[src/rtl/pipe_pkg.sv]
// Shared widths and payload packing for the inter-stage pipeline registers.
package pipe_pkg;

    localparam int unsigned INSTR_W = 32;
    localparam int unsigned PC_W    = 32;
    localparam int unsigned IF_ID_W = 64;
    localparam int unsigned OCC_W   = 2;

    localparam logic [INSTR_W-1:0] NOP_INSTR = 32'h0;

    // IF/ID payload: PC in the upper half, instruction in the lower half.
    typedef struct packed {
        logic [PC_W-1:0]    pc;
        logic [INSTR_W-1:0] instr;
    } if_id_t;

    function automatic logic [IF_ID_W-1:0] pack_if_id(
        input logic [PC_W-1:0]    pc,
        input logic [INSTR_W-1:0] instr
    );
        if_id_t p;
        p.pc    = pc;
        p.instr = instr;
        return IF_ID_W'(p);
    endfunction

    function automatic if_id_t unpack_if_id(input logic [IF_ID_W-1:0] raw);
        return if_id_t'(raw);
    endfunction

endpackage

[src/rtl/pipe_slot.sv]
// One payload register with a valid bit; flush beats load beats clear.
module pipe_slot
    import pipe_pkg::*;
#(
    parameter int unsigned       DATA_W    = IF_ID_W,
    parameter logic [DATA_W-1:0] FLUSH_VAL = '0
) (
    input  logic              clk,
    input  logic              rst,
    input  logic              flush,
    input  logic              load,
    input  logic              clear,
    input  logic [DATA_W-1:0] d,
    output logic              valid,
    output logic [DATA_W-1:0] q
);

    always_ff @(posedge clk or posedge rst) begin
        if (rst) begin
            valid <= 1'b0;
            q     <= FLUSH_VAL;
        end else if (flush) begin
            valid <= 1'b0;
            q     <= FLUSH_VAL;
        end else if (load) begin
            valid <= 1'b1;
            q     <= d;
        end else if (clear) begin
            // Data is left in place so out_data holds the last popped value.
            valid <= 1'b0;
        end
    end

endmodule

[src/rtl/elastic_pipe_reg.sv]
// Valid/ready pipeline register with optional skid slot and synchronous bubble flush.
module elastic_pipe_reg
    import pipe_pkg::*;
#(
    parameter int unsigned       DATA_W    = IF_ID_W,
    parameter logic [DATA_W-1:0] FLUSH_VAL = '0,
    parameter bit                SKID      = 1'b1
) (
    input  logic              clk,
    input  logic              rst,
    input  logic              flush,
    input  logic              in_valid,
    output logic              in_ready,
    input  logic [DATA_W-1:0] in_data,
    output logic              out_valid,
    input  logic              out_ready,
    output logic [DATA_W-1:0] out_data,
    output logic [OCC_W-1:0]  occupancy
);

    logic              main_valid;
    logic [DATA_W-1:0] main_q;
    logic [DATA_W-1:0] main_d;
    logic              main_load;
    logic              main_clear;
    logic              accept;
    logic              pop;

    assign accept    = in_valid & in_ready;
    assign pop       = main_valid & out_ready;
    assign out_valid = main_valid;
    assign out_data  = main_q;

    pipe_slot #(
        .DATA_W    (DATA_W),
        .FLUSH_VAL (FLUSH_VAL)
    ) u_main (
        .clk   (clk),
        .rst   (rst),
        .flush (flush),
        .load  (main_load),
        .clear (main_clear),
        .d     (main_d),
        .valid (main_valid),
        .q     (main_q)
    );

    if (SKID) begin : g_skid
        logic              skid_valid;
        logic [DATA_W-1:0] skid_q;
        logic              skid_load;
        logic              skid_clear;
        logic              main_nxt;
        logic              skid_nxt;
        logic              ready_q;
        logic [OCC_W-1:0]  occ_q;

        pipe_slot #(
            .DATA_W    (DATA_W),
            .FLUSH_VAL (FLUSH_VAL)
        ) u_skid (
            .clk   (clk),
            .rst   (rst),
            .flush (flush),
            .load  (skid_load),
            .clear (skid_clear),
            .d     (in_data),
            .valid (skid_valid),
            .q     (skid_q)
        );

        // Skid full: only refill main from skid. Otherwise main takes new data
        // when it is free or draining, and skid catches data while main stalls.
        always_comb begin
            main_load  = 1'b0;
            main_clear = 1'b0;
            main_d     = in_data;
            skid_load  = 1'b0;
            skid_clear = 1'b0;
            if (skid_valid) begin
                if (pop) begin
                    main_load  = 1'b1;
                    main_d     = skid_q;
                    skid_clear = 1'b1;
                end
            end else if (!main_valid || pop) begin
                main_load  = accept;
                main_clear = pop & ~accept;
            end else begin
                skid_load = accept;
            end
            main_nxt = main_load | (main_valid & ~main_clear);
            skid_nxt = skid_load | (skid_valid & ~skid_clear);
        end

        always_ff @(posedge clk or posedge rst) begin
            if (rst) begin
                ready_q <= 1'b1;
                occ_q   <= '0;
            end else if (flush) begin
                ready_q <= 1'b1;
                occ_q   <= '0;
            end else begin
                ready_q <= ~skid_nxt;
                occ_q   <= OCC_W'(main_nxt) + OCC_W'(skid_nxt);
            end
        end

        assign in_ready  = ready_q;
        assign occupancy = occ_q;
    end else begin : g_noskid
        always_comb begin
            main_d     = in_data;
            main_load  = accept;
            main_clear = pop & ~accept;
        end

        assign in_ready  = ~main_valid | out_ready;
        assign occupancy = OCC_W'(main_valid);
    end

endmodule

[config.mk]
export PLATFORM = ihp-sg13g2
export DESIGN_NAME = elastic_pipe_reg
export DESIGN_NICKNAME = d
export VERILOG_FILES = /design/src/rtl/pipe_pkg.sv /design/src/rtl/pipe_slot.sv /design/src/rtl/elastic_pipe_reg.sv
export SDC_FILE = /design/constraint.sdc
export NUM_CORES = 1
export LEC_CHECK = 0
export BUFFER_PORTS_ARGS = -buffer_cell sg13g2_buf_4
export CAP_MARGIN = 15
export CORE_UTILIZATION = 50
export CTS_CLUSTER_DIAMETER = 100
export CTS_CLUSTER_SIZE = 8
export DETAILED_ROUTE_END_ITERATION = 7
export MAX_ROUTING_LAYER = Metal4
export PLACE_DENSITY_LB_ADDON = 0.25
export SETUP_SLACK_MARGIN = 0.15
export SYNTH_ARGS = -nofsm -noshare
export SYNTH_HDL_FRONTEND = slang
export SYNTH_SLANG_ARGS = --single-unit
[constraint.sdc]
create_clock -name clk -period 2.8 [get_ports clk]
set_clock_uncertainty 0.1 [all_clocks]
set_input_delay 0.42 -clock clk [delete_from_list [all_inputs] [get_ports clk]]
set_output_delay 0.42 -clock clk [all_outputs]
set_load 0.03 [all_outputs]
* Word level (Yosys, flattened, before mapping) *
Cells that the tools add are included.

cells by class
  eq/ne operators = 0
  add/sub/neg operators = 1
  multipliers = 0
  shifts and indexed selects = 0
  multiplexer cells = 22
  divide/modulo/power cells = 0
  bitwise logic cells = 11
  order comparisons = 0
  reductions and logical operators = 6

operator list
  kind               number
  $mux 64            6
  $mux 1             15
  $reduce_bool 3->1  2
  $and 1x1->1        5
  $not 1->1          4
  $reduce_bool 2->1  2
  $add 1x1->2        1
  $mux 2             1
  $or 1x1->1         2
  $logic_not 1->1    1
  $logic_or 1x1->1   1

word-level totals
  memory bits (read-only) = 0
  latch bits = 0
  bits in writable memories = 0
  bits in registers = 133
  word-level logic and storage cells = 46
  input port bits = 69
  memories kept = 0

* Longest topological paths before layout *
Gate-level depths: netlist of the first run.

  word-level depth = 10
  mapped depth = 7
  depth with buffers taken out = 4

* By module *
A second synthesis of the first run with hierarchy kept.

second synthesis, totals
  cell total of the unflattened synthesis = 657
  area, all modules = 12938.5 sq um

modules (own cells, without submodules)
  module            cells each  area an instance (sq um)  times used
  pipe_slot         282         5602.9                    2
  elastic_pipe_reg  93          1732.8                    1

* Worst setup path before layout of the first run *
No wires, ideal clock.

  kind = input to register
  from = input port out_ready
  to = register u_main.q[10]
  slack = 1.545 ns
  buffers on the path = 2
  data required time = 2.573 ns
  arrival time = 1.028 ns
  stages = 6
  cells stage by stage = nand3_1 -> buf_8 -> buf_4 -> mux2_1 -> nand4_1 -> o21ai_1

on the way
  cells in the longest elaborated chain, start to end = 5
  elaborated cells on any way between the ends = 10
  those cells by class = mux (7); bitwise (1); reduce/logical (2)

ends and longest elaborated chain
  element                                              RTL line                                        source
  from (decl)                                          elastic_pipe_reg.sv:16                          input logic out_ready,
  $and 1x1->1 *                                        elastic_pipe_reg.sv:30                          assign pop = main_valid & out_ready;
  $mux 64 / $logic_or 1x1->1 (equally long branches)   elastic_pipe_reg.sv:81, elastic_pipe_reg.sv:86
  $mux 64 / $mux 1 (equally long branches)             elastic_pipe_reg.sv:80, elastic_pipe_reg.sv:86
  $mux 64 / $mux 1 (equally long branches)             pipe_slot.sv:25, elastic_pipe_reg.sv:80
  $mux 64 / $reduce_bool 2->1 (equally long branches)  --
  to (signal assigned)                                 pipe_slot.sv:21                                 q <= FLUSH_VAL;
  to (signal assigned)                                 pipe_slot.sv:24                                 q <= FLUSH_VAL;
  to (signal assigned)                                 pipe_slot.sv:27                                 q <= d;
  to (decl)                                            pipe_slot.sv:15                                 output logic [DATA_W-1:0] q

Mark *: on every way between the ends. The rest lies on a longest branch, timed or not. The select of a mux whose other input is x is not followed.
A chain may end at the register's enable or synchronous reset.

* Worst setup path after layout of the first run *
  from = register u_main.valid
  to = register u_main.q[25]

on the way
  cells in the longest elaborated chain, start to end = 5
  elaborated cells on any way between the ends = 11
  those cells by class = mux (7); bitwise (1); reduce/logical (3)

ends and longest elaborated chain
  element                                                RTL line                                        source
  from (decl)                                            pipe_slot.sv:14                                 output logic valid,
  from (signal assigned)                                 pipe_slot.sv:20                                 valid <= 1'b0;
  from (signal assigned)                                 pipe_slot.sv:23                                 valid <= 1'b0;
  from (signal assigned)                                 pipe_slot.sv:26                                 valid <= 1'b1;
  $and 1x1->1 / $logic_not 1->1 (equally long branches)  elastic_pipe_reg.sv:30, elastic_pipe_reg.sv:86
  $mux 64 / $logic_or 1x1->1 (equally long branches)     elastic_pipe_reg.sv:81, elastic_pipe_reg.sv:86
  $mux 64 / $mux 1 (equally long branches)               elastic_pipe_reg.sv:80, elastic_pipe_reg.sv:86
  $mux 64 / $mux 1 (equally long branches)               pipe_slot.sv:25, elastic_pipe_reg.sv:80
  $mux 64 / $reduce_bool 2->1 (equally long branches)    --

Parallel ways exist; a longest one is shown, timed or not. The select of a mux whose other input is x is not followed.

==> results by group, run 1 <==
Global route
  – Initial antenna violation count: 0
  – Vias in the first global route: 5608
  – First-pass GRT wire length: 36700 um
  – Metal4 GRT Util: 0.00154
  – Largest net degree at the start of global routing: 17
  – Metal3 Track Usage GR: 0.142
  – Tot GR Track Use: 0.125
  – Global routing usage on Metal2: 0.228
  – GRT overflow: 0
  – Gr busiest metal: Metal2

Power
  – Power per standard cell area: 369 nW/um^2
  – Leakage power total: 576 nW
  – Peak supply drop: 0.00503 V
  – Tot Pwr: 5.56 mW

Finish
  – FILL cells: 1046
  – Area taken by multi-input logic gates: 3700 um^2
  – Layout cell share with drive strength beyond 1: 0.222
  – Diodes inserted: 0
  – Fin area: 15100 um^2
  – Final net count: 948
  – FF+latch area: 6520 um^2
  – Synth-to-Final Area Change: 30.7%
  – Number of non-filler instances in the completed layout: slightly below 900

Worst hold path
  – HP Class: in -> reg

Clock tree
  – Root buffer cell: buf_8
  – TritonCTS Sinks: 133
  – Clock buffer depth: 3
  – Worst skew pair latency: between 0.3 and 0.4 ns
  – CTS clk-pin slew, worst paths: 0.03 ns
  – Post-cts repair resize count: 0
  – Htree depth: 5
  – Post-CTS Hold Buffers: 0
  – CTS tree: built
  – Setup Buffers After CTS: 0
  – Inserted Clock Buffers: 49

Routing
  – Vias: 5229
  – Final wirelength: 23000 um
  – Detailed Routing Iterations Pass 1: 4
  – Average routed wire per standard cell: 26.1 um
  – Initial DRC count: 304
  – Residual DRC: 0
  – Via density: 5.93
  – Final ANT Viol Nets: 0

Die
  – Row count: 39
  – Well-tap cell count: 0
  – Die area: roughly 35000 um^2
  – Area of the core: 22400 um^2
  – Die width: 187 um
  – Starting Density: 0.516
  – Die height: about 190 um
  – Top Ports: 137

Setup path
  – CP Launch Type: flop
  – Cell repeated most along the worst path: buf_1
  – Crit-path max cell delay: 0.23 ns
  – Worst path slowest cell: dfrbpq_1
  – Cell Chain, Critical Path: nor2b_2 > a21oi_1 > buf_1 > buf_1 > buf_1 > buf_1 > nand4_1 > o21ai_1
  – Worst Setup Path Type: reg -> reg
  – Worst EP required: roughly 2.9 ns
  – Setup crit end kind: flop
  – Critical path fanouts, max: 8
  – Worst Path Arrival: 1.95 ns

STA
  – Worst rel slew slack: 0.867
  – Crit path time final: 1.83 ns
  – Fin. Hold Viols: 0
  – Slew @ Worst Pin: 0.335 ns
  – WHS: 0.107 ns
  – Max-fanout violation count: 1
  – Final setup viols: 0
  – RSZ-0062 raised after global routing: no
  – FMAX: 0.548 GHz
  – Post-route setup TNS: 0 ns
  – Final Cycle Share: 0.652
  – Slew Viols, Final: 0

Job
  – MaxCap Viol Count: 0

Logic synthesis
  – Syn Nets: 726
  – Ys Warns: 1
  – Cell count after synthesis: 657
  – #FFs+latches synth: between 100 and 150
  – Synth top area share: 0.564
  – Share of the yosys chip area belonging to registers: 0.564
  – Post-synthesis cell type count: 21
  – Area contributors post-synth: dfrbpq_1 (56%), mux2_1 (10%), o21ai_1 (10%), inv_1 (6.2%), nand4_1 (6.0%)
  – Top cells by count, synth: dfrbpq_1 (133), inv_1 (132), o21ai_1 (128), nand2_1 (65)
  – Synth Flop Type: dfrbpq_1
  – Most common cell in the netlist: dfrbpq_1
  – Dominant cell type by area after synthesis: dfrbpq_1
  – Avg Cell Area, Syn: 17.6 um^2
  – Cell Area, Synth: 11500 um^2

Outcome
  – Status: finished with violations
  – Failing checks: fanout limit

Place
  – Post-DP HPWL: about 18000 um
  – Placer Congestion: roughly 0.65
  – Placed inst area: 13500 um^2
  – Placed Cells: 828
  – Port bufs: 136
## metal layers
metal	vias up	routed length [um]
Metal2	2424	12400
Metal1	2719	-
Metal3	86	10200
Metal4	0	389
Metal5	-	0
## power by group
group	internal [mW]	switching, mW	total (mW)
Clock	1.70	0.691	2.39
Combinational	0.191	0.253	0.444
Sequential	2.70	0.0365	2.73
Total	4.58	0.980	5.56
## cell families after synthesis
family,synth area share
AOI/OAI and AO/OA,0.105
xor gates and xnor gates,0.00126
buffers and inverters,0.115
DFF,0.564
muxes,0.101
and+or+nand+nor,0.113
## cell usage in the layout (no fill, tap or decap), types with 2 or more instances in the layout
cell type    n
buf_4      136
inv_1      136
buf_2        7
nand2_1     65
buf_1       80
a21oi_1      3
buf_8       33
nor2_1       3
buf_16      16
nand4_1     64
a21o_1       2
o21ai_1    128
dfrbpq_1   133
mux2_1      64
nand2b_1     3
or2_1        2
## registers in the layout, indices dropped and copies added, names as in the netlist
| signal | cells |
|---|---|
| occupancy | 2 |
| u_main.valid | 1 |
| u_main.q | 64 |
| g_skid.u_skid.valid | 1 |
| in_ready | 1 |
| g_skid.u_skid.q | 64 |
## metrics by stage
stage | utilization | worst slack [ns]
after floorplan | - | 0.910
after global placement | 0.606 | 0.960
after detailed placement | 0.606 | 0.835
after CTS | 0.674 | 1.01
after global routing | 0.674 | 0.843
final | 0.674 | 0.974
## area by class of cell
cell class                 count  share of cell area
sequential                   133               0.432
multi-input combinational    340               0.245
timing repair buffer         223               0.174
clock buffer                  49              0.0997
inverter                     132              0.0478
clock inverter                 5             0.00180
## worst max-delay path: cells and delay by family, from the launching register on
kind / cells / cell delay, ns
buf+inv: 4 / 0.75
flops: 1 / 0.23
simple gates: 2 / 0.29
compound gates: 2 / 0.30
## path summary, 6_finish.rpt
check	end	depth (start not counted)	from	slack [ns]
max	u_main.q[25]$_DFFE_PP0P_	8	u_main.valid$_DFFE_PP0P_	0.97
min	u_main.valid$_DFFE_PP0P_	2	flush	0.11
max reg2reg	u_main.q[25]$_DFFE_PP0P_	8	u_main.valid$_DFFE_PP0P_	0.97
min reg2reg	g_skid.u_skid.q[5]$_DFFE_PP0P_	2	g_skid.u_skid.q[5]$_DFFE_PP0P_	0.20
max in group asynchronous	g_skid.u_skid.q[45]$_DFFE_PP0P_	5	rst	1.63
min in group asynchronous	g_skid.u_skid.q[33]$_DFFE_PP0P_	2	rst	0.23
Power figures use the tool's default switching activity.
==> run 2, diff against run 1 <==
- CORE_UTILIZATION: 50 -> 55
- clock period: 2.8 -> 1.8 ns (I/O delays scaled with it)
==> results by group, run 2 (synthesized netlist as in run 1, its figures left out) <==
Outcome
  – Status: finished with violations
  – Failing checks: fanout limit

STA
  – Fin. Hold Viols: 0
  – Final setup viols: 0
  – Slew Viols, Final: 0
  – Slew @ Worst Pin: between 0.2 and 0.3 ns
  – WHS: between 0.008 and 0.009 ns
  – FMAX: 0.659 GHz
  – Crit path time final: 1.52 ns
  – RSZ-0062 raised after global routing: no
  – Max-fanout violation count: 1
  – Final Cycle Share: 0.844
  – Setup WS post-layout: approximately 0.28 ns
  – Post-route setup TNS: 0 ns
  – Worst rel slew slack: 0.888

Place
  – Placer Congestion: slightly above 0.6
  – Port bufs: ~140
  – Placed Cells: 838
  – Post-DP HPWL: 17800 um
  – Pre-CTS WS: 0.252 ns

Finish
  – Diodes inserted: 0
  – Layout cell share with drive strength beyond 1: 0.207
  – Number of non-filler instances in the completed layout: 956
  – Commonest non-fill, non-tap cell in the layout: buf_4
  – Final net count: just over 1000
  – Synth-to-Final Area Change: 40.7%
  – Most frequent cells in the layout: buf_4 (139), inv_1 (136), dfrbpq_1 (133)
  – FILL cells: approximately 750

Die
  – Top Ports: about 140
  – Die width: ~180 um
  – Die area: approximately 32000 um^2
  – Row count: 37
  – Well-tap cell count: 0
  – Die height: 180 um
  – Starting Density: 0.571
  – Area of the core: 20200 um^2

Clock tree
  – Inserted Clock Buffers: 49
  – Worst skew pair latency: 0.37 ns
  – Clock buffer depth: 3
  – CTS tree: built
  – Root buffer cell: buf_8
  – Htree depth: 5
  – TritonCTS Sinks: 133
  – CTS clk-pin slew, worst paths: 0.02 ns
  – Setup Buffers After CTS: 0

Global route
  – Tot GR Track Use: 0.149
  – First-pass GRT wire length: 40100 um
  – Initial antenna violation count: 0
  – GRT overflow: 0
  – Largest net degree at the start of global routing: 17
  – Vias in the first global route: 5856

Setup path
  – Worst Setup Path Type: in -> reg
  – CP Launch Type: input port
  – Critical path fanouts, max: 8
  – Worst R2R Setup Slack: between 0.3 and 0.4 ns
  – Setup crit end kind: flop
  – Worst EP required: 1.92 ns
  – FF-to-FF Start: in_ready$_DFF_PP1_
  – Worst Path Arrival: about 1.6 ns
  – Cell count of the worst reg-to-reg path: 7
  – Reg2reg end: u_main.q[49]$_DFFE_PP0P_
  – Crit. Startpoint: flush
  – End of the critical path: g_skid.u_skid.q[42]$_DFFE_PP0P_

Power
  – Power per standard cell area: between 500 and 600 nW/um^2
  – Combinational Power Share: 0.091
  – Share of total power in sequential cells: 0.486
  – Tot Pwr: 8.77 mW
  – Int Power: 7.21 mW
  – Leakage power total: about 410 nW
  – Sw Ratio: 0.177
  – Power share of the clock group: 0.423
  – Net switching power: between 1.5 and 2 mW
  – Peak supply drop: 0.0195 V

Routing
  – Wire length on Metal2: between 10000 and 15000 um
  – Final wirelength: approximately 26000 um
  – Residual DRC: 0
  – Average routed wire per standard cell: 26.8 um
  – Final ANT Viol Nets: 0
  – Metal3 WL: 10100 um
  – Initial DRC count: 361
  – Via density: 5.85
  – DR WL Metal4: 958 um
  – Detailed Routing Iterations Pass 1: 4
  – Vias: 5596

Worst hold path
  – HP Class: in -> reg
  – Hold path depth: 3

Job
  – MaxCap Viol Count: 0
[run 2: changes by cell type in the layout (fill, tap and decap cells not counted), sizes merged]
cell,change
buf,+10
dlygate4sd3,+64
[run 2: cell type report]
cell class / instances / area [um^2] / share of cell area
Multi-Input combinational cell: 340 / 3700 / 0.228
Sequential cell: 133 / 6520 / 0.401
Clock buffer: 49 / 1500 / 0.0926
Inverter: 132 / 724 / 0.0446
Timing Repair Buffer: 297 / 3770 / 0.232
Clock inverter: 5 / 27.2 / 0.00168
[run 2: critical path, cell delays in order]
cell	delay, ns
dlygate4sd3_1	0.37
buf_4	0.10
nor4_2	0.28
buf_2	0.22
buf_1	0.21
nand2_1	0.13
o21ai_1	0.06
[run 2: per-layer routing]
metal	GRT usage	up-vias	share of wire
Metal5	-	-	0
Metal2	0.292	2575	0.57
Metal1	-	2871	-
Metal3	0.151	150	0.40
Metal4	0.00461	0	0.037
[run 2: how the worst min path moves through the flow]
stage | start | end | slack, ns
6_report | in_data[17] | g_skid.u_skid.q[17]$_DFFE_PP0P_ | 0.009
5_1_grt | in_data[17] | g_skid.u_skid.q[17]$_DFFE_PP0P_ | 0.005
4_1_cts | in_data[3] | g_skid.u_skid.q[3]$_DFFE_PP0P_ | 0.002
3_5_place_dp | g_skid.u_skid.q[6]$_DFFE_PP0P_ | g_skid.u_skid.q[6]$_DFFE_PP0P_ | 0.19
3_3_place_gp | g_skid.u_skid.q[36]$_DFFE_PP0P_ | g_skid.u_skid.q[36]$_DFFE_PP0P_ | 0.19
2_1_floorplan | g_skid.u_skid.q[0]$_DFFE_PP0P_ | g_skid.u_skid.q[0]$_DFFE_PP0P_ | 0.18
[run 2: repair_timing]
action | 4_1_cts | 5_1_grt
resized for setup | 0 | 1
endpoints found under the setup margin | 0 | 9
hold buffers | 63 | 1
hold endpoints to repair | 64 | 1
[run 2: power by group through the flow]
| stage | registers (mW) | logic [mW] | clock network, mW |
|---|---|---|---|
| after detailed placement | 4.29 | 0.698 | 0 |
| final | 4.26 | 0.800 | 3.71 |
| after global routing | 4.27 | 0.861 | 3.88 |
| after CTS | 4.26 | 0.793 | 3.73 |
| after floorplan | 4.37 | 0.281 | 0 |
| after global placement | 4.28 | 0.683 | 0 |
[run 2: through the flow]
| step | util | instance area (um^2) |
|---|---|---|
| after floorplan | - | 11500 |
| after global placement | 0.676 | 13700 |
| after detailed placement | 0.676 | 13700 |
| after CTS | 0.803 | 16200 |
| after global routing | 0.804 | 16200 |
| final | 0.804 | 16200 |
==> run 3, diff against run 2 <==
- clock period: 1.8 -> 1.5 ns (I/O delays scaled with it)
==> results by group, run 3 (synthesized netlist as in run 1, its figures left out) <==
Die
  – Die width: ~180 um
  – Die height: 180 um
  – Starting Density: 0.571
  – Row count: 37
  – Well-tap cell count: 0
  – Area of the core: 20200 um^2
  – Die area: 32400 um^2
  – Top Ports: 137

Finish
  – Commonest non-fill, non-tap cell in the layout: buf_4
  – FILL cells: 696
  – Most frequent cells in the layout: buf_4 (142), inv_1 (136), dfrbpq_1 (131)
  – Area taken by multi-input logic gates: between 3000 and 4000 um^2
  – Synth-to-Final Area Change: 42.3%
  – Diodes inserted: 0
  – Fin area: 16400 um^2
  – Layout cell share with drive strength beyond 1: 0.238
  – Final net count: 1030
  – FF+latch area: ~6500 um^2

Routing
  – Initial DRC count: 312
  – Detailed Routing Iterations Pass 1: 5
  – Average routed wire per standard cell: 26.8 um
  – Residual DRC: 0
  – Final ANT Viol Nets: 0
  – Final wirelength: 25800 um
  – Via density: ~6
  – Vias: around 5600

STA
  – Slew @ Worst Pin: between 0.2 and 0.25 ns
  – Slew Viols, Final: 0
  – Max-fanout violation count: 1
  – Setup WS post-layout: 0.219 ns
  – Final setup viols: 0
  – RSZ-0062 raised after global routing: yes
  – Worst rel slew slack: 0.904
  – Fin. Hold Viols: 0
  – FMAX: ~0.8 GHz
  – Crit path time final: 1.28 ns
  – Final Cycle Share: 0.854
  – Post-route setup TNS: 0 ns

Place
  – Post-DP HPWL: 18200 um
  – Placer Congestion: 0.615
  – Placed inst area: 13800 um^2
  – Pre-CTS WS: 0.126 ns
  – Port bufs: 136

Clock tree
  – Htree depth: 5
  – CTS clk-pin slew, worst paths: 0.02 ns
  – Clock buffer depth: 3
  – Worst skew pair latency: about 0.36 ns
  – Root buffer cell: buf_8
  – CTS tree: built
  – TritonCTS Sinks: around 130
  – Inserted Clock Buffers: 49

Power
  – Power per standard cell area: approximately 640 nW/um^2
  – Peak supply drop: 0.00658 V
  – Leakage power total: 407 nW

Worst hold path
  – HP Class: in -> reg

Setup path
  – CP Launch Type: flop
  – Setup crit end kind: flop
  – Worst Setup Path Type: reg -> reg
  – Worst Path Arrival: 1.40 ns
  – Critical path fanouts, max: 8
  – Worst EP required: 1.62 ns

Global route
  – Tot GR Track Use: 0.148
  – GRT overflow: 0
  – Largest net degree at the start of global routing: 17
  – Initial antenna violation count: 0
  – First-pass GRT wire length: 39900 um
  – Vias in the first global route: 5831

Job
  – MaxCap Viol Count: 0

Outcome
  – Failing checks: fanout limit
  – Status: finished with violations
[run 3: cell count changes in the layout (fill, tap and decap cells not counted), moves of 2 or more]
cell / delta
buf_1: -22
buf_2: +22
buf_4: +3
buf_8: +3
a21o_1: -2
a21o_2: +2
dfrbpq_1: -2
dfrbpq_2: +2
dlygate4sd3_1: +2
[run 3: layer usage]
layer / routed length [um] / share of wire / vias up / track usage
Metal1: - / - / 2890 / -
Metal2: 14800 / 0.57 / 2601 / 0.293
Metal3: 10100 / 0.39 / 156 / 0.150
Metal4: 874 / 0.034 / 0 / 0.000979
Metal5: 0 / 0 / - / -
[run 3: critical path, stage by stage, from the launching register on]
cell      delay [ns]
dfrbpq_1        0.20
nand2b_2        0.12
nand2b_1        0.15
a21o_2          0.23
buf_4           0.12
buf_2           0.12
o21ai_1         0.10
[run 3: final timing paths]
check | endpoint | slack [ns] | start | cells past startpoint
worst max-delay path | u_main.q[44]$_DFFE_PP0P_ | 0.22 | in_ready$_DFF_PP1_ | 6
worst min-delay path | u_main.valid$_DFFE_PP0P_ | 0.03 | in_valid | 5
worst max register to register | u_main.q[44]$_DFFE_PP0P_ | 0.22 | in_ready$_DFF_PP1_ | 6
worst min register to register | g_skid.u_skid.q[58]$_DFFE_PP0P_ | 0.20 | g_skid.u_skid.q[58]$_DFFE_PP0P_ | 2
max in group asynchronous | g_skid.u_skid.q[13]$_DFFE_PP0P_ | 0.84 | rst | 4
min in group asynchronous | g_skid.u_skid.q[34]$_DFFE_PP0P_ | 0.10 | rst | 3
[run 3: area by class of cell]
class	count	area share
sequential	133	0.397
timing repair buffer	305	0.241
inverter	132	0.0441
multi-input combinational	340	0.225
clock buffer	49	0.0916
clock inverter	5	0.00166
[run 3: what timing repair did]
action                     4_1_cts  5_1_grt
setup endpoints to repair        0       97
hold endpoints to repair        67        0
resized for setup                0       17
setup buffers                    0        1
hold buffers                    66        0
[run 3: where the power goes]
group,switching (mW),internal [mW],total [mW]
clock,1.30,3.16,4.47
combinational,0.508,0.479,0.986
sequential,0.0737,5.04,5.11
[run 3: metrics by stage]
| stage | power [mW] | hold slack, ns | utilization | instances |
|---|---|---|---|---|
| final | 10.6 | 0.0286 | 0.813 | 964 |
| after global routing | 10.8 | 0.0293 | 0.813 | 964 |
| after CTS | 10.6 | 0.0153 | 0.811 | 963 |
| after detailed placement | 6.00 | 0.188 | 0.682 | 843 |
| after global placement | 5.98 | 0.186 | 0.682 | 843 |
| after floorplan | 5.58 | 0.176 | - | 657 |
